### src/rtl/cell_array_ctrl.sv
// Sequenced load / clear / evaluate controller for the evolvable cell array.
// Build option CELL_ARRAY_REPLICATE_EN adds the REPEAT register (slot replication).
module cell_array_ctrl #(
  parameter int DIMX          = 64,
  parameter int DIMY          = 64,
  parameter int PORT_WIDTH    = 32,
  parameter int SETTLE_CYCLES = 16
) (
  input  logic                              clk,
  input  logic                              rst,
  input  logic [3:0]                        avs_address,
  input  logic                              avs_read,
  input  logic                              avs_write,
  input  logic [PORT_WIDTH-1:0]             avs_writedata,
  output logic [PORT_WIDTH-1:0]             avs_readdata,
  output logic                              avs_waitrequest,
  output logic [PORT_WIDTH-1:0]             ram_data,
  output logic [DIMX*4/PORT_WIDTH*DIMY-1:0] write_en,
  output logic [DIMX-1:0]                   linux_in,
  input  logic [DIMX-1:0]                   linux_out
);

  localparam int SLOTS = DIMX * 4 / PORT_WIDTH;
  localparam int WORDS = SLOTS * DIMY;
  localparam int IOW   = DIMX / PORT_WIDTH;
  localparam int PW    = $clog2(WORDS);
  localparam int CW    = $clog2(SETTLE_CYCLES + 1);

  typedef enum logic [2:0] {
    IDLE, LOAD, STROBE, CLR_LOAD, CLR_STROBE, EVAL
  } state_e;

  state_e                state_q, state_d;
  logic [PW-1:0]         ptr_q, ptr_d;
  logic                  ovf_q, ovf_d;
  logic                  done_q, done_d;
  logic [CW-1:0]         cnt_q, cnt_d;
  logic [DIMX-1:0]       cap_q, cap_d;
  logic [DIMX-1:0]       lin_q, lin_d;
  logic [PORT_WIDTH-1:0] ram_q, ram_d;
  logic [PORT_WIDTH-1:0] rd_q, rd_d;

  logic        wr_acc;
  logic [31:0] idx;
  logic        idx_ok;
  logic        last;

  assign wr_acc          = avs_write && (state_q == IDLE);
  assign avs_waitrequest = avs_write && (state_q != IDLE);
  assign avs_readdata    = rd_q;
  assign ram_data        = ram_q;
  assign linux_in        = lin_q;

`ifdef CELL_ARRAY_REPLICATE_EN
  logic [15:0] rep_q, rep_d;
  logic [15:0] rcnt_q, rcnt_d;

  always_ff @(posedge clk or posedge rst) begin
    if (rst) begin
      rep_q  <= '0;
      rcnt_q <= '0;
    end else begin
      rep_q  <= rep_d;
      rcnt_q <= rcnt_d;
    end
  end

  assign idx  = 32'(ptr_q) + 32'(rcnt_q) * 32'(SLOTS);
  assign last = (rcnt_q == rep_q);
`else
  assign idx  = 32'(ptr_q);
  assign last = 1'b1;
`endif

  assign idx_ok = idx < 32'(WORDS);

  // Enables decode straight from state so an async reset kills a live pulse.
  always_comb begin
    write_en = '0;
    if (state_q == CLR_STROBE) begin
      write_en = '1;
    end else if (state_q == STROBE && idx_ok) begin
      write_en[idx[PW-1:0]] = 1'b1;
    end
  end

  always_ff @(posedge clk or posedge rst) begin
    if (rst) begin
      state_q <= IDLE;
      ptr_q   <= '0;
      ovf_q   <= 1'b0;
      done_q  <= 1'b0;
      cnt_q   <= '0;
      cap_q   <= '0;
      lin_q   <= '0;
      ram_q   <= '0;
      rd_q    <= '0;
    end else begin
      state_q <= state_d;
      ptr_q   <= ptr_d;
      ovf_q   <= ovf_d;
      done_q  <= done_d;
      cnt_q   <= cnt_d;
      cap_q   <= cap_d;
      lin_q   <= lin_d;
      ram_q   <= ram_d;
      rd_q    <= rd_d;
    end
  end

  always_comb begin
    state_d = state_q;
    ptr_d   = ptr_q;
    ovf_d   = ovf_q;
    done_d  = done_q;
    cnt_d   = cnt_q;
    cap_d   = cap_q;
    lin_d   = lin_q;
    ram_d   = ram_q;
`ifdef CELL_ARRAY_REPLICATE_EN
    rep_d   = rep_q;
    rcnt_d  = rcnt_q;
`endif
    unique case (state_q)
      IDLE: begin
        if (wr_acc) begin
          unique case (avs_address)
            4'd0: begin
              if (avs_writedata[2]) begin
                ptr_d = '0;
                ovf_d = 1'b0;
              end
              if (avs_writedata[0]) begin
                state_d = CLR_LOAD;
                ram_d   = '0;
                lin_d   = '0;
                ptr_d   = '0;
                ovf_d   = 1'b0;
                done_d  = 1'b0;
                cap_d   = '0;
              end else if (avs_writedata[1]) begin
                state_d = EVAL;
                done_d  = 1'b0;
                cnt_d   = '0;
              end
            end
            4'd2: begin
              state_d = LOAD;
              ram_d   = avs_writedata;
`ifdef CELL_ARRAY_REPLICATE_EN
              rcnt_d  = '0;
`endif
            end
            4'd3: begin
              ptr_d = PW'(avs_writedata % PORT_WIDTH'(WORDS));
              ovf_d = 1'b0;
            end
`ifdef CELL_ARRAY_REPLICATE_EN
            4'd15: rep_d = avs_writedata[15:0];
`endif
            default: ;
          endcase
          for (int k = 0; k < IOW; k++) begin
            if (avs_address == 4'(4 + k)) begin
              lin_d[k*PORT_WIDTH +: PORT_WIDTH] = avs_writedata;
              done_d = 1'b0;
            end
          end
        end
      end
      LOAD: state_d = STROBE;
      STROBE: begin
        if (!idx_ok) ovf_d = 1'b1;
        if (last) begin
          state_d = IDLE;
          if (ptr_q == PW'(WORDS - 1)) begin
            ptr_d = '0;
            ovf_d = 1'b1;
          end else begin
            ptr_d = ptr_q + 1'b1;
          end
        end else begin
`ifdef CELL_ARRAY_REPLICATE_EN
          rcnt_d = rcnt_q + 16'd1;
`endif
        end
      end
      CLR_LOAD:   state_d = CLR_STROBE;
      CLR_STROBE: state_d = IDLE;
      EVAL: begin
        if (cnt_q == CW'(SETTLE_CYCLES - 1)) begin
          cap_d   = linux_out;
          done_d  = 1'b1;
          state_d = IDLE;
        end else begin
          cnt_d = cnt_q + 1'b1;
        end
      end
      default: state_d = IDLE;
    endcase
  end

  always_comb begin
    rd_d = rd_q;
    if (avs_read) begin
      rd_d = '0;
      unique case (avs_address)
        4'd1: begin
          rd_d[0]        = (state_q != IDLE);
          rd_d[1]        = done_q;
          rd_d[2]        = ovf_q;
          rd_d[PW+15:16] = ptr_q;
        end
        4'd3: rd_d[PW-1:0] = ptr_q;
`ifdef CELL_ARRAY_REPLICATE_EN
        4'd15: rd_d[15:0] = rep_q;
`endif
        default: ;
      endcase
      for (int k = 0; k < IOW; k++) begin
        if (avs_address == 4'(4 + k)) begin
          rd_d = cap_q[k*PORT_WIDTH +: PORT_WIDTH];
        end
      end
    end
  end

endmodule

### config.mk
export PLATFORM = asap7
export DESIGN_NAME = cell_array_ctrl
export DESIGN_NICKNAME = d
export VERILOG_FILES = /design/src/rtl/cell_array_ctrl.sv
export SDC_FILE = /design/constraint.sdc
export NUM_CORES = 1
export LEC_CHECK = 0
export BUFFER_PORTS_ARGS = -buffer_cell BUFx4_ASAP7_75t_R
export CAP_MARGIN = 5
export CORE_AREA = 2 2 23.6 23.8
export CORNER = TC
export CTS_BUF_LIST = BUFx8_ASAP7_75t_R
export CTS_CLUSTER_DIAMETER = 8
export DETAILED_ROUTE_END_ITERATION = 16
export DIE_AREA = 0 0 25.6 25.8
export HOLD_SLACK_MARGIN = 10.0
export PLACE_DENSITY_LB_ADDON = 0.12
export SKIP_LAST_GASP = 1
export SLEW_MARGIN = 15
export SYNTH_ARGS = -nofsm -noshare
export SYNTH_HDL_FRONTEND = slang
export SYNTH_SLANG_ARGS = --single-unit
### constraint.sdc
# times in ps, capacitances in fF
create_clock -name clk -period 1550 [get_ports clk]
set_input_delay 232.5 -clock clk [delete_from_list [all_inputs] [get_ports clk]]
set_output_delay 232.5 -clock clk [all_outputs]
set_load 5 [all_outputs]
* After elaboration in Yosys (flattened, before gate mapping)
Index checks and enable logic that the tools add are counted.
** Storage, ports and cells
- Logic and storage cells :: 116
- Output and inout bits :: 641
- Bits in registers :: 211
** Operators by class
- Muxes and demuxes :: 51
- Magnitude comparators :: 3
- Reductions and logical operators :: 23
- Add/subtract/negate cells :: 2
- Eq/ne operators :: 27
** Operators by type and width (number)
- 2-to-1 mux 512 bit :: 2
- 2-to-1 mux 64 bit :: 4
- 2-to-1 mux 32 bit :: 5
- case mux 64 bit (2 select lines) :: 1
- case mux 32 bit (2 select lines) :: 1
- 2-to-1 mux 9 bit :: 5
- case mux 9 bit (2 select lines) :: 2
- 2-to-1 mux 5 bit :: 5
- < comparator 9 x 10 -> 1 bit, second input constant :: 2
- AND reduction 4 bit :: 5
- AND reduction 5 bit :: 3
- inequality test 2 bit, second input constant :: 7
- nonzero test 2 bit :: 7
- 2-to-1 mux 1 bit :: 13
- 2-to-1 mux 3 bit :: 4
- case mux 3 bit (2 select lines) :: 2
- case mux 3 bit (4 select lines) :: 1
- case mux 5 bit (2 select lines) :: 1
- adder 9 x 1 -> 9 bit, second input constant :: 1
- demux 1 bit (select 9 bit) :: 1
- == test 9 bit, second input constant :: 1
- greater-or-equal comparator 9 x 1 -> 1 bit, second input constant :: 1
- == test 4 x 2 -> 1 bit, second input constant :: 2
- == test 4 x 3 -> 1 bit, second input constant :: 2
- other kinds (19) :: 28

* Depth between registers and ports, before layout
Gate-level depths: netlist (run 1).
- Depth in word-level cells :: 7
- Gate-level depth with buffers :: 8
- Mapped depth without buffers :: 4

* Least setup slack after synthesis (run 1)
No wires, ideal clock.
- Path kind :: reg2out
- Start :: register state_q[0]
- End :: output write_en[108]
- Setup slack :: 1042.0 ps
- Data required time :: 1317.5 ps
- Data arrival time :: 275.5 ps
- Cell stages (with the launch flop) :: 8
- Cells stage by stage :: DFFASRHQNx1 -> BUFx3 -> AND2x2 -> AND2x4 -> BUFx4f -> AND4x1 -> BUFx2 -> AO21x1
** Between the ends
- Longest elaborated chain between the ends :: 4
- Elaborated cells on any way between the ends :: 5
** RTL lines
- from (decl) :: RTL line 33 : state_e state_q, state_d;
- from (signal assigned) :: RTL line 99 : state_q <= state_d;
- == test 3 x 2 -> 1 bit :: RTL line 82 : end else if (state_q == STROBE && idx_ok) begin
- logical AND 1 bit :: RTL line 82
- 2-to-1 mux 512 bit :: RTL line 82
- 2-to-1 mux 512 bit (*) :: RTL line 80 : if (state_q == CLR_STROBE) begin
- to (decl) :: RTL line 18 : output logic [DIMX*4/PORT_WIDTH*DIMY-1:0] write_en,
Mark *: on every way between the ends. The rest lies on a longest branch, timed or not.

* Worst setup path in the final report (run 1)
- Start :: register state_q[1]
- End :: output write_en[58]
Same word-level chain as after synthesis.

==> results of run 1 <==
[worst min-delay path by stage]
stage	startpoint	end	slack (ps)	cells past startpoint
after CTS	avs_readdata[2]	avs_readdata[2]	58	1
after detailed placement	avs_readdata[2]	avs_readdata[2]	58	1
after global placement	avs_readdata[2]	avs_readdata[2]	57	1
after global routing	avs_readdata[2]	avs_readdata[2]	60	1
after floorplan	avs_readdata[2]	avs_readdata[2]	55	1
final	avs_readdata[2]	avs_readdata[2]	58	1
[registers in the layout, indices dropped and copies added (netlist names)]
register / count
cap_q: 64
linux_in: 64
avs_readdata: 32
ram_data: 32
ptr_q: 9
cnt_q: 5
state_q: 3
done_q: 1
ovf_q: 1
[critical path: stages, from the launching register on]
cell and delay, ps:
DFFASRHQNx1_ASAP7_75t_R 62, BUFx3_ASAP7_75t_R 70, NAND2x1_ASAP7_75t_R 60, NOR2x1_ASAP7_75t_R 48
BUFx6f_ASAP7_75t_R 36, BUFx24_ASAP7_75t_R 36, BUFx24_ASAP7_75t_R 42, AO21x1_ASAP7_75t_R 36
BUFx4_ASAP7_75t_R 32
[per-stage QoR]
| stage | cells | total power, mW | hold slack [ps] |
|---|---|---|---|
| finish | 2740 | 1.44 | 58.4 |
| global route | 2740 | 1.48 | 60.5 |
| CTS | 2735 | 1.45 | 57.6 |
| detailed placement | 2692 | 1.32 | 57.9 |
| global placement | 2692 | 1.32 | 57.2 |
| floorplan | 2004 | 0.901 | 55.3 |
[per-layer routing]
metal  vias to the layer above  wire length (um)
M6                           0                 2
M3                        2134              4240
M4                         495              1730
M2                       11418              2770
M7                           -                 0
M5                           8               597
M1                        7569                 -
[final cells by class]
cell class / instances / share of cell area [%]
clock buffer: 32 / 1.88
tie: 211 / 3.09
clock inverter: 11 / 0.205
inverter: 217 / 3.20
timing repair buffer: 772 / 26.9
sequential: 211 / 26.8
tap: 160 / 1.56
multi-input combinational: 1126 / 36.3
[cell families (layout without fill, tap and decap cells)]
kind of cell    Yosys count  after routing  synth area share, %
compound gates          802            802                 36.3
buf+inv                 456           1032                 13.0
flops                   211            211                 36.9
other cells               1            211               0.0202
simple gates            324            324                 13.7
[power groups by stage]
stage	registers, mW	clock network (mW)	logic (mW)
final	0.216	0.130	1.10
after global routing	0.218	0.136	1.13
after CTS	0.216	0.130	1.10
after detailed placement	0.218	0	1.10
after global placement	0.218	0	1.10
after floorplan	0.207	0	0.694
[layout by cell type (no fill, tap or decap), drive strengths merged, types with 3 or more instances in the layout]
master,synthesis,final
AO22,68,68
AND5,10,10
BUF,239,804
OAI21,8,8
OR3,16,16
AOI22,6,6
AND2,21,21
NAND3,3,3
TIEHI,1,211
OR5,4,4
INV,217,228
OA211,20,20
AO32,40,40
NAND2,14,14
AO21,624,624
OA22,14,14
DFFASRHQN,211,211
AND4,23,23
OAI22,8,8
OR2,8,8
NOR2,54,54
AOI21,4,4
OR4,9,9
AND3,161,161
==> impl_metrics.prom, run 1 <==
# TYPE chip_impl_metric gauge
chip_impl_metric{name="postSynthAreaPerCell",unit="um^2"} 0.121
chip_impl_metric{name="critPathMaxFanout",unit=""} 96
chip_impl_metric{name="timing.final.setup_violations",unit=""} 0
chip_impl_metric{name="netlist-cell-type-count",unit=""} 41
chip_impl_metric{name="cts-hold-fix-buffers",unit=""} 0
chip_impl_metric{name="pin_count_of_the_biggest_net_entering_global_routing",unit=""} 196
chip_impl_metric{name="clk-insertion-delay-late",unit="ps"} 84
chip_impl_info{name="critPathCaptureType",value="output pin"} 1
chip_impl_metric{name="replace_congestion",unit=""} 0.603
chip_impl_metric{name="synthesis.instances",unit=""} 1794
chip_impl_metric{name="rows",unit=""} 80
chip_impl_metric{name="irDropWorstVdd",unit="mV"} 4.20
chip_impl_info{name="grt_setup_unrepaired",value="false"} 1
chip_impl_metric{name="yosys_warnings",unit=""} 1
chip_impl_info{name="synth.top_cells.by_area",value="DFFASRHQNx1_ASAP7_75t_R (37%), AO21x1_ASAP7_75t_R (23%), BUFx2_ASAP7_75t_R (7.2%), AND3x1_ASAP7_75t_R (6.5%), INVx1_ASAP7_75t_R (4.4%)"} 1
chip_impl_metric{name="post-route-min-period",unit="ps"} 774
chip_impl_info{name="regToRegEndpoint",value="cap_q[25]"} 1
chip_impl_metric{name="die_h",unit="um"} 25.8
chip_impl_metric{name="maxClockFrequency",unit="MHz"} 1290
chip_impl_info{name="yosysTopAreaCell",value="DFFASRHQNx1_ASAP7_75t_R"} 1
chip_impl_metric{name="clock_path_buffers",unit=""} 3
chip_impl_info{name="cts-root-buf",value="BUFx8_ASAP7_75t_R"} 1
chip_impl_metric{name="drc_viols",unit=""} 0
chip_impl_info{name="synth_top_flop_cell",value="DFFASRHQNx1_ASAP7_75t_R"} 1
chip_impl_metric{name="power_frac_clock",unit="%"} 9.0
chip_impl_metric{name="cts_num_sinks",unit=""} 211
chip_impl_metric{name="final_nets",unit=""} 2670
chip_impl_metric{name="drv_cap",unit=""} 0
chip_impl_metric{name="cts_resized",unit=""} 0
chip_impl_info{name="timing.critical_path.to",value="write_en[58]"} 1
chip_impl_metric{name="power_density",unit="mW/mm^2"} 4840
chip_impl_info{name="startpoint_type",value="register"} 1
chip_impl_metric{name="reg2reg_slack",unit="ps"} 981
chip_impl_metric{name="seq_area_frac_synth",unit="%"} 36.9
chip_impl_metric{name="initial_utilization",unit="%"} 46.5
chip_impl_info{name="cts_tree",value="done"} 1
chip_impl_metric{name="synthDominantCellAreaShare",unit="%"} 36.9
chip_impl_metric{name="setup_total_negative_slack",unit="ps"} 0
chip_impl_metric{name="timing.critical_path.arrival",unit="ps"} 542
chip_impl_info{name="timing.setup.critical_path_class",value="register to output pin"} 1
chip_impl_info{name="outcome",value="finished clean"} 1
chip_impl_metric{name="report.final.slew_viol_count",unit=""} 0
chip_impl_metric{name="drt_first_iter_violations",unit=""} 587
chip_impl_metric{name="first_global_vias",unit=""} 18146
chip_impl_metric{name="detail_route.vias_per_cell",unit=""} 7.89
chip_impl_info{name="hold_class",value="register to register"} 1
chip_impl_metric{name="grt_use_m4",unit="%"} 10.4
chip_impl_metric{name="dp.final_hpwl",unit="um"} 7020
chip_impl_metric{name="synth_seq_cells",unit=""} 211
chip_impl_metric{name="fin_crit_sh",unit="%"} 49.9
chip_impl_metric{name="power_switching",unit="mW"} 0.719
chip_impl_metric{name="postLayoutSetupSlackWorst",unit="ps"} 776
chip_impl_metric{name="drive_gt1_share",unit="%"} 36.6
chip_impl_metric{name="clk_pin_slew_worst_paths",unit="ps"} 16
chip_impl_metric{name="cts_inserted_buffers",unit=""} 27
chip_impl_info{name="critical_path.reg2reg.startpoint",value="state_q[1]"} 1
chip_impl_metric{name="fp.dieArea",unit="um^2"} 660
chip_impl_metric{name="timing_worst_slew_pin_value",unit="ps"} 259
chip_impl_metric{name="final_core_utilization",unit="%"} 64.1
chip_impl_metric{name="area.sequential",unit="um^2"} 80.0
chip_impl_metric{name="grt_overflow",unit=""} 0
chip_impl_metric{name="final_hold_viol_count",unit=""} 0
chip_impl_metric{name="synth_area",unit="um^2"} 216
chip_impl_metric{name="routed-via-count",unit=""} 21624
chip_impl_metric{name="synth-async-reset-ratio",unit="%"} 100
chip_impl_metric{name="leakage",unit="nW"} 308
chip_impl_metric{name="io-pin-count",unit=""} 745
chip_impl_metric{name="dpl_worst_slack",unit="ps"} 807
chip_impl_metric{name="globalRouteTotalUtil",unit="%"} 15.8
chip_impl_metric{name="dieWidth",unit="um"} 25.6
chip_impl_info{name="grt_most_used_layer",value="M2"} 1
chip_impl_metric{name="post-cts-setup-buffers",unit=""} 0
chip_impl_metric{name="antenna_cells",unit=""} 0
chip_impl_metric{name="p_int",unit="mW"} 0.724
chip_impl_metric{name="globalRoutem3Util",unit="%"} 30.6
chip_impl_metric{name="io_buffers",unit=""} 744
chip_impl_metric{name="worst-r2r-cell-count",unit=""} 5
chip_impl_metric{name="skew_final",unit="ps"} 5.40
chip_impl_metric{name="cts_max_level",unit=""} 1
chip_impl_metric{name="postRouteWirelength",unit="um"} 9340
chip_impl_metric{name="p_seq_share",unit="%"} 14.9
chip_impl_metric{name="comb_power_share",unit="%"} 76.1
chip_impl_metric{name="number_of_fillers_in_the_final_layout",unit=""} 2585
chip_impl_metric{name="max-slew-margin-rel",unit="%"} 19.0
chip_impl_metric{name="layout-area-overhead-vs-synth",unit="%"} 37.8
chip_impl_metric{name="placedInstanceArea",unit="um^2"} 290
chip_impl_info{name="startpoint",value="state_q[1]"} 1
chip_impl_info{name="yosysMostFrequentCell",value="AO21x1_ASAP7_75t_R"} 1
chip_impl_metric{name="post_drt_wl_per_cell",unit="um"} 3.41
chip_impl_metric{name="grt_pass1_wl",unit="um"} 12900
chip_impl_metric{name="drt.antenna.violating_nets",unit=""} 0
chip_impl_metric{name="globalRoutem2Util",unit="%"} 31.9
chip_impl_metric{name="critical_path_required",unit="ps"} 1318
chip_impl_metric{name="floorplan.core_area",unit="um^2"} 465
chip_impl_metric{name="multiInputGateArea",unit="um^2"} 108
chip_impl_metric{name="detail_route.first_pass.iterations",unit=""} 4
chip_impl_info{name="synth.top_cells.by_count",value="AO21x1_ASAP7_75t_R (564), INVx1_ASAP7_75t_R (217), BUFx2_ASAP7_75t_R (213)"} 1
chip_impl_metric{name="power_switching_share",unit="%"} 49.8
chip_impl_metric{name="finish.instance_area",unit="um^2"} 298
Note: power is estimated with default switching activity, not from simulation.
==> run 2: changes to the inputs <==
ABC_AREA = 1   (was default)
CORE_AREA = default   (was 2 2 23.6 23.8)
CORE_ASPECT_RATIO = 1.2   (was default)
CORE_MARGIN = 2   (was default)
CORE_UTILIZATION = 50   (was default)
DIE_AREA = default   (was 0 0 25.6 25.8)
clock period = 718 ps   (was 1550 ps; I/O delays follow)
==> run 2 against run 1 <==
Against the previous run:
- non-clock buffer count grew 11
- wire length up 4.6%
- sequential power grew 140%
- cell area rose by 13%
- sequential share of layout area shrank 3.1 points
- first-iteration DRC count is 4.4% lower
- power grew 93%
- critical endpoint is now write_en[511]
- largest cell class unchanged
==> impl_metrics.prom, run 2 <==
# TYPE chip_impl_metric gauge
chip_impl_metric{name="sum_of_routed_wire_segments_on_m2",unit="um"} 2970
chip_impl_metric{name="floorplan.core_area",unit="um^2"} 506
chip_impl_metric{name="pin_count_of_the_biggest_net_entering_global_routing",unit=""} 124
chip_impl_info{name="most_used_cells_in_the_layout_excluding_fill_and_tap_cells",value="BUFx4_ASAP7_75t_R (744), OAI21x1_ASAP7_75t_R (545), INVx1_ASAP7_75t_R (287), DFFASRHQNx1_ASAP7_75t_R (211), TIEHIx1_ASAP7_75t_R (211)"} 1
chip_impl_metric{name="maxClockFrequency",unit="MHz"} 1480
chip_impl_metric{name="seq_area_frac_synth",unit="%"} 31.2
chip_impl_metric{name="yosys_warnings",unit=""} 1
chip_impl_metric{name="detail_route.vias_per_cell",unit=""} 7.63
chip_impl_metric{name="grt_overflow",unit=""} 0
chip_impl_metric{name="replace_congestion",unit=""} 0.624
chip_impl_metric{name="post-cts-setup-buffers",unit=""} 0
chip_impl_metric{name="dieWidth",unit="um"} 24.7
chip_impl_info{name="synth_top_flop_cell",value="DFFASRHQNx1_ASAP7_75t_R"} 1
chip_impl_metric{name="clk_pin_slew_worst_paths",unit="ps"} 16
chip_impl_metric{name="synthDominantCellAreaShare",unit="%"} 31.2
chip_impl_metric{name="finish.instance_area",unit="um^2"} 337
chip_impl_metric{name="post_drt_wl_per_cell",unit="um"} 3.25
chip_impl_metric{name="timing.critical_path.arrival",unit="ps"} 568
chip_impl_metric{name="globalRoutem3Util",unit="%"} 30.7
chip_impl_metric{name="initial_utilization",unit="%"} 50.7
chip_impl_info{name="timing.setup.critical_path_class",value="register to output pin"} 1
chip_impl_info{name="outcome",value="finished clean"} 1
chip_impl_metric{name="globalRouteTotalUtil",unit="%"} 15.8
chip_impl_metric{name="irDropWorstVdd",unit="mV"} 4.70
chip_impl_metric{name="synth_seq_cells",unit=""} 211
chip_impl_info{name="synth.top_cells.by_area",value="DFFASRHQNx1_ASAP7_75t_R (31%), OAI21x1_ASAP7_75t_R (25%), AO21x1_ASAP7_75t_R (5.4%), INVx1_ASAP7_75t_R (4.8%), NAND3x1_ASAP7_75t_R (4.3%)"} 1
chip_impl_metric{name="final_hold_viol_count",unit=""} 0
chip_impl_metric{name="timing_worst_slew_pin_value",unit="ps"} 259
chip_impl_metric{name="timing.final.setup_violations",unit=""} 0
chip_impl_metric{name="post-route-min-period",unit="ps"} 676
chip_impl_info{name="hold_class",value="input pin to register"} 1
chip_impl_metric{name="synthesis.instances",unit=""} 2009
chip_impl_metric{name="leakage",unit="nW"} 327
chip_impl_metric{name="fp.dieArea",unit="um^2"} 711
chip_impl_metric{name="drt.antenna.violating_nets",unit=""} 0
chip_impl_metric{name="layout-area-overhead-vs-synth",unit="%"} 31.4
chip_impl_info{name="yosysTopAreaCell",value="DFFASRHQNx1_ASAP7_75t_R"} 1
chip_impl_metric{name="first_global_vias",unit=""} 19814
chip_impl_metric{name="rows",unit=""} 91
chip_impl_metric{name="report.final.slew_viol_count",unit=""} 0
chip_impl_info{name="grt_most_used_layer",value="M2"} 1
chip_impl_metric{name="wl_m4",unit="um"} 1530
chip_impl_metric{name="antenna_cells",unit=""} 0
chip_impl_metric{name="detail_route.first_pass.iterations",unit=""} 6
chip_impl_metric{name="drc_viols",unit=""} 0
chip_impl_info{name="cts_tree",value="done"} 1
chip_impl_metric{name="timing.hold.ws",unit="ps"} 55.8
chip_impl_metric{name="cts_num_sinks",unit=""} 211
chip_impl_metric{name="clk-insertion-delay-late",unit="ps"} 86
chip_impl_info{name="layout.cells.most_common",value="BUFx4_ASAP7_75t_R"} 1
chip_impl_metric{name="placedInstanceArea",unit="um^2"} 330
chip_impl_metric{name="power_density",unit="mW/mm^2"} 8250
chip_impl_metric{name="cts-hold-fix-buffers",unit=""} 0
chip_impl_metric{name="synth-async-reset-ratio",unit="%"} 100
chip_impl_metric{name="cts_inserted_buffers",unit=""} 25
chip_impl_info{name="critPathCaptureType",value="output pin"} 1
chip_impl_metric{name="dp.final_hpwl",unit="um"} 7750
chip_impl_metric{name="critical_path_required",unit="ps"} 610
chip_impl_metric{name="setup_total_negative_slack",unit="ps"} 0
chip_impl_metric{name="io_buffers",unit=""} 744
chip_impl_metric{name="postRouteWirelength",unit="um"} 9760
chip_impl_metric{name="routed-via-count",unit=""} 22917
chip_impl_info{name="startpoint_type",value="register"} 1
chip_impl_metric{name="wl_m3",unit="um"} 4500
chip_impl_info{name="yosysMostFrequentCell",value="OAI21x1_ASAP7_75t_R"} 1
chip_impl_metric{name="clock_path_buffers",unit=""} 3
chip_impl_metric{name="drt_first_iter_violations",unit=""} 561
chip_impl_info{name="cts-root-buf",value="BUFx8_ASAP7_75t_R"} 1
chip_impl_metric{name="netlist-cell-type-count",unit=""} 32
chip_impl_metric{name="number_of_fillers_in_the_final_layout",unit=""} 2801
chip_impl_metric{name="fin_crit_sh",unit="%"} 94.1
chip_impl_metric{name="die_h",unit="um"} 28.8
chip_impl_metric{name="final_nets",unit=""} 2911
chip_impl_info{name="grt_setup_unrepaired",value="false"} 1
chip_impl_metric{name="postSynthAreaPerCell",unit="um^2"} 0.128
chip_impl_metric{name="io-pin-count",unit=""} 745
chip_impl_metric{name="grt_use_m4",unit="%"} 8.64
chip_impl_metric{name="grt_pass1_wl",unit="um"} 13900
chip_impl_metric{name="drive_gt1_share",unit="%"} 34.1
chip_impl_metric{name="cts_resized",unit=""} 0
chip_impl_info{name="synth.top_cells.by_count",value="OAI21x1_ASAP7_75t_R (545), INVx1_ASAP7_75t_R (284), DFFASRHQNx1_ASAP7_75t_R (211)"} 1
chip_impl_metric{name="critPathMaxFanout",unit=""} 32
chip_impl_metric{name="globalRoutem2Util",unit="%"} 31.9
chip_impl_metric{name="synth_area",unit="um^2"} 256
chip_impl_metric{name="skew_final",unit="ps"} 7.09
chip_impl_metric{name="cts_max_level",unit=""} 1
chip_impl_metric{name="drv_cap",unit=""} 0
chip_impl_metric{name="max-slew-margin-rel",unit="%"} 19.0
[run 2: changes by cell type after synthesis, moves of 67 or more]
| cell | delta |
|---|---|
| OAI21x1_ASAP7_75t_R | +537 |
| NAND2x1_ASAP7_75t_R | +80 |
| BUFx2_ASAP7_75t_R | -83 |
| AO21x1_ASAP7_75t_R | -406 |
| INVx1_ASAP7_75t_R | +67 |
| AO22x1_ASAP7_75t_R | -68 |
| AND3x1_ASAP7_75t_R | -75 |
[run 2: final cells by class]
| cell class | count | area (um^2) | area share [%] |
|---|---|---|---|
| well taps | 182 | 5.31 | 1.57 |
| clock inverters | 8 | 0.467 | 0.138 |
| multi-input cells | 1280 | 142 | 42.2 |
| tie cells | 211 | 9.23 | 2.74 |
| repair buffers | 783 | 80.4 | 23.9 |
| flip-flops and latches | 211 | 80.0 | 23.7 |
| inverters | 295 | 13.3 | 3.95 |
| clock buffers | 35 | 6.12 | 1.82 |
[run 2: kinds of logic (layout without fill, tap and decap cells)]
group	Yosys count	in the layout	synth area share [%]
compound gates	809	809	35.5
other cells	1	211	0.0171
xor+xnor	4	4	0.250
simple gates	467	467	19.7
flops	211	211	31.2
buf+inv	517	1121	13.3
[run 2: path summary, 6_finish.rpt]
check	end	slack [ps]	cells after the start	startpoint
min in group asynchronous	linux_in[14]	68	2	rst
max reg2reg	cap_q[0]	203	8	state_q[2]
min	ptr_q[3]	56	3	avs_writedata[3]
min reg2reg	ram_data[0]	56	1	ram_data[0]
max in group asynchronous	avs_readdata[24]	441	3	rst
max	write_en[511]	42	7	state_q[0]
[run 2: worst max-delay path, stage by stage (launching register included)]
cell,delay (ps)
DFFASRHQNx1_ASAP7_75t_R,92
NAND2x2_ASAP7_75t_R,35
NOR2x1_ASAP7_75t_R,67
INVx1_ASAP7_75t_R,60
NOR2x1_ASAP7_75t_R,113
NAND2x1_ASAP7_75t_R,58
NAND2x1_ASAP7_75t_R,16
BUFx4_ASAP7_75t_R,36
[run 2: where the power goes]
part | total, mW | internal (mW) | switching [mW]
clock | 0.295 | 0.167 | 0.128
combinational | 1.98 | 0.703 | 1.27
sequential | 0.509 | 0.440 | 0.0691
total | 2.78 | 1.31 | 1.47
[run 2: metal layers]
layer,vias up,share of wire [%]
M7,-,0
M4,538,16
M6,0,0
M5,8,7.8
M1,7935,-
M2,12405,30
M3,2031,46
[run 2: through the flow]
step	utilization (%)	total power, mW	std cells	setup slack, ps
floorplan	-	1.91	2219	31.1
global placement	65.3	2.49	2960	145
detailed placement	65.3	2.49	2960	135
CTS	66.6	2.79	3003	42.5
global route	66.7	2.86	3005	17.7
finish	66.7	2.78	3005	42.2
==> run 3: changes to the inputs <==
==> constraint.sdc (replaced) <==
# times in ps, capacitances in fF
create_clock -name clk -period 718 [get_ports clk]
set_input_delay 143.6 -clock clk [delete_from_list [all_inputs] [get_ports clk]]
set_output_delay 143.6 -clock clk [all_outputs]
set_load 5 [all_outputs]
==> run 3 against run 2 <==
Against the previous run:
- clock skew is 0.10 ps lower
- first-iteration DRC count up 7.1%
- via count decreased by 0.21%
- sequential power about the same
- flip-flop and latch count unchanged
- wire length is 0.52% higher
- cell count is 0.53% higher
- core utilization grew 0.38 points
- clock power hardly changed
- setup slack got worse by 17 ps
==> impl_metrics.prom, run 3 (synthesis gave the netlist of run 2 again) <==
# TYPE chip_impl_metric gauge
chip_impl_info{name="outcome",value="finished clean"} 1
chip_impl_metric{name="cp_num_cells",unit=""} 7
chip_impl_metric{name="final_hold_viol_count",unit=""} 0
chip_impl_metric{name="power_switching",unit="mW"} 1.47
chip_impl_info{name="most_used_cells_in_the_layout_excluding_fill_and_tap_cells",value="BUFx4_ASAP7_75t_R (744), OAI21x1_ASAP7_75t_R (545), INVx1_ASAP7_75t_R (289), DFFASRHQNx1_ASAP7_75t_R (211), TIEHIx1_ASAP7_75t_R (211)"} 1
chip_impl_metric{name="clk_pin_slew_worst_paths",unit="ps"} 16
chip_impl_metric{name="timing.critical_path.arrival",unit="ps"} 550
chip_impl_metric{name="p_total",unit="mW"} 2.79
chip_impl_metric{name="floorplan.core_area",unit="um^2"} 506
chip_impl_metric{name="maxClockFrequency",unit="MHz"} 1440
chip_impl_metric{name="postLayoutSetupSlackWorst",unit="ps"} 24.8
chip_impl_metric{name="die_h",unit="um"} 28.8
chip_impl_metric{name="worst-r2r-cell-count",unit=""} 8
chip_impl_metric{name="first_global_vias",unit=""} 19797
chip_impl_info{name="timing.setup.critical_path_class",value="register to output pin"} 1
chip_impl_metric{name="dieWidth",unit="um"} 24.7
chip_impl_metric{name="skew_final",unit="ps"} 6.99
chip_impl_metric{name="timing.hold.ws",unit="ps"} 55.2
chip_impl_metric{name="power_density",unit="mW/mm^2"} 8220
chip_impl_metric{name="dpl_worst_slack",unit="ps"} 101
chip_impl_metric{name="post-route-min-period",unit="ps"} 693
chip_impl_metric{name="worst-path-buf-inv",unit=""} 2
chip_impl_metric{name="drt.antenna.violating_nets",unit=""} 0
chip_impl_metric{name="rows",unit=""} 91
chip_impl_metric{name="grt_overflow",unit=""} 0
chip_impl_metric{name="max-slew-margin-rel",unit="%"} 9.54
chip_impl_info{name="cts-root-buf",value="BUFx8_ASAP7_75t_R"} 1
chip_impl_info{name="cp_cell_sequence",value="NAND2x2, NOR2x1, AND3x1, NAND2x1, BUFx3, OAI21x1, BUFx4"} 1
chip_impl_info{name="startpoint_type",value="register"} 1
chip_impl_metric{name="drc_viols",unit=""} 0
chip_impl_metric{name="cts_inserted_buffers",unit=""} 26
chip_impl_metric{name="timing_worst_slew_pin_value",unit="ps"} 289
chip_impl_metric{name="p_seq_share",unit="%"} 18.2
chip_impl_metric{name="drt_first_iter_violations",unit=""} 601
chip_impl_metric{name="fp.dieArea",unit="um^2"} 711
chip_impl_info{name="cts_tree",value="done"} 1
chip_impl_metric{name="postRouteWirelength",unit="um"} 9810
chip_impl_metric{name="critPathMaxFanout",unit=""} 16
chip_impl_metric{name="drive_gt1_share",unit="%"} 34.4
chip_impl_metric{name="globalRouteTotalUtil",unit="%"} 15.8
chip_impl_metric{name="grt_pass1_wl",unit="um"} 13900
chip_impl_metric{name="pin_count_of_the_biggest_net_entering_global_routing",unit=""} 121
chip_impl_metric{name="area.sequential",unit="um^2"} 80.0
chip_impl_metric{name="fin_crit_sh",unit="%"} 96.5
chip_impl_info{name="hold_class",value="register to register"} 1
chip_impl_metric{name="finalNonFillerCells",unit=""} 3021
chip_impl_metric{name="comb_power_share",unit="%"} 71.1
chip_impl_metric{name="power_switching_share",unit="%"} 52.8
chip_impl_metric{name="cts_max_level",unit=""} 1
chip_impl_info{name="critPathCaptureType",value="output pin"} 1
chip_impl_info{name="cp_slowest_cell",value="NAND2x1_ASAP7_75t_R"} 1
chip_impl_metric{name="clock_path_buffers",unit=""} 3
chip_impl_metric{name="io-pin-count",unit=""} 745
chip_impl_metric{name="detail_route.first_pass.iterations",unit=""} 6
chip_impl_metric{name="p_int",unit="mW"} 1.31
chip_impl_metric{name="clk-insertion-delay-late",unit="ps"} 85
chip_impl_metric{name="critical_path_required",unit="ps"} 574
chip_impl_info{name="path_delay_family",value="simple AND/OR/NAND/NOR gates"} 1
chip_impl_info{name="grt_setup_unrepaired",value="false"} 1
chip_impl_metric{name="drv_cap",unit=""} 0
chip_impl_metric{name="cpPeakStageDelay",unit="ps"} 105
chip_impl_metric{name="layout-area-overhead-vs-synth",unit="%"} 32.2
chip_impl_metric{name="setup_total_negative_slack",unit="ps"} 0
chip_impl_metric{name="cts_resized",unit=""} 0
chip_impl_metric{name="initial_utilization",unit="%"} 50.7
chip_impl_metric{name="report.final.slew_viol_count",unit=""} 0
chip_impl_metric{name="power_frac_clock",unit="%"} 10.6
chip_impl_metric{name="cts_num_sinks",unit=""} 211
chip_impl_metric{name="placed_cells",unit=""} 2968
chip_impl_info{name="layout.cells.most_common",value="BUFx4_ASAP7_75t_R"} 1
chip_impl_metric{name="leakage",unit="nW"} 331
chip_impl_metric{name="hold_path_depth",unit=""} 1
chip_impl_metric{name="io_buffers",unit=""} 744
chip_impl_metric{name="post-cts-setup-buffers",unit=""} 0
chip_impl_metric{name="cts-hold-fix-buffers",unit=""} 0
chip_impl_metric{name="multiInputGateArea",unit="um^2"} 142
chip_impl_metric{name="dp.final_hpwl",unit="um"} 7730
chip_impl_metric{name="irDropWorstVdd",unit="mV"} 5.69
chip_impl_metric{name="number_of_fillers_in_the_final_layout",unit=""} 2750
chip_impl_metric{name="routed-via-count",unit=""} 22868
chip_impl_metric{name="antenna_cells",unit=""} 0
chip_impl_metric{name="timing.final.setup_violations",unit=""} 0
chip_impl_metric{name="post_drt_wl_per_cell",unit="um"} 3.25
chip_impl_metric{name="final_nets",unit=""} 2925
chip_impl_metric{name="replace_congestion",unit=""} 0.613
chip_impl_metric{name="detail_route.vias_per_cell",unit=""} 7.57
[run 3: cell count changes in the layout (fill, tap and decap cells not counted), sizes merged]
| cell | change |
|---|---|
| BUF | +12 |
| CKINVDC | +1 |
| INV | +3 |
[run 3: cell type report]
| cell class | count | area share [%] |
|---|---|---|
| flip-flops and latches | 211 | 23.6 |
| clock inverters | 12 | 0.271 |
| clock buffers | 34 | 1.75 |
| repair buffers | 796 | 24.2 |
| multi-input cells | 1280 | 42.0 |
| inverters | 295 | 3.92 |
| tie cells | 211 | 2.72 |
| well taps | 182 | 1.57 |
[run 3: layer usage]
| layer | wire length, um | vias to the layer above | part of all wire [%] | GRT usage, % |
|---|---|---|---|---|
| M1 | - | 7965 | - | - |
| M2 | 2910 | 12399 | 30 | 31.1 |
| M3 | 4600 | 1968 | 47 | 31.4 |
| M4 | 1580 | 516 | 16 | 9.12 |
| M5 | 714 | 16 | 7.3 | 6.08 |
| M6 | 12 | 4 | 0.12 | 0.171 |
| M7 | 0 | - | 0 | 0 |
[run 3: path summary, 6_finish.rpt]
kind | from | endpoint | slack, ps
max in group asynchronous | rst | avs_readdata[23] | 475
max reg2reg | state_q[2] | cap_q[58] | 199
min | ram_data[0] | ram_data[0] | 55
min reg2reg | ram_data[0] | ram_data[0] | 55
max | state_q[2] | write_en[499] | 25
min in group asynchronous | rst | cap_q[63] | 77
[run 3: power by group through the flow]
| stage | clock network, mW | logic (mW) | registers, mW |
|---|---|---|---|
| CTS | 0.296 | 1.99 | 0.509 |
| finish | 0.296 | 1.98 | 0.508 |
| global route | 0.308 | 2.04 | 0.514 |
| detailed placement | 0 | 1.98 | 0.516 |
| floorplan | 0 | 1.41 | 0.500 |
| global placement | 0 | 1.98 | 0.513 |
[run 3: per-stage QoR]
stage | cell area [um^2] | util [%]
after floorplan | 266 | -
after global placement | 331 | 65.4
after detailed placement | 331 | 65.4
after CTS | 338 | 66.8
after global routing | 339 | 67.1
final | 339 | 67.1
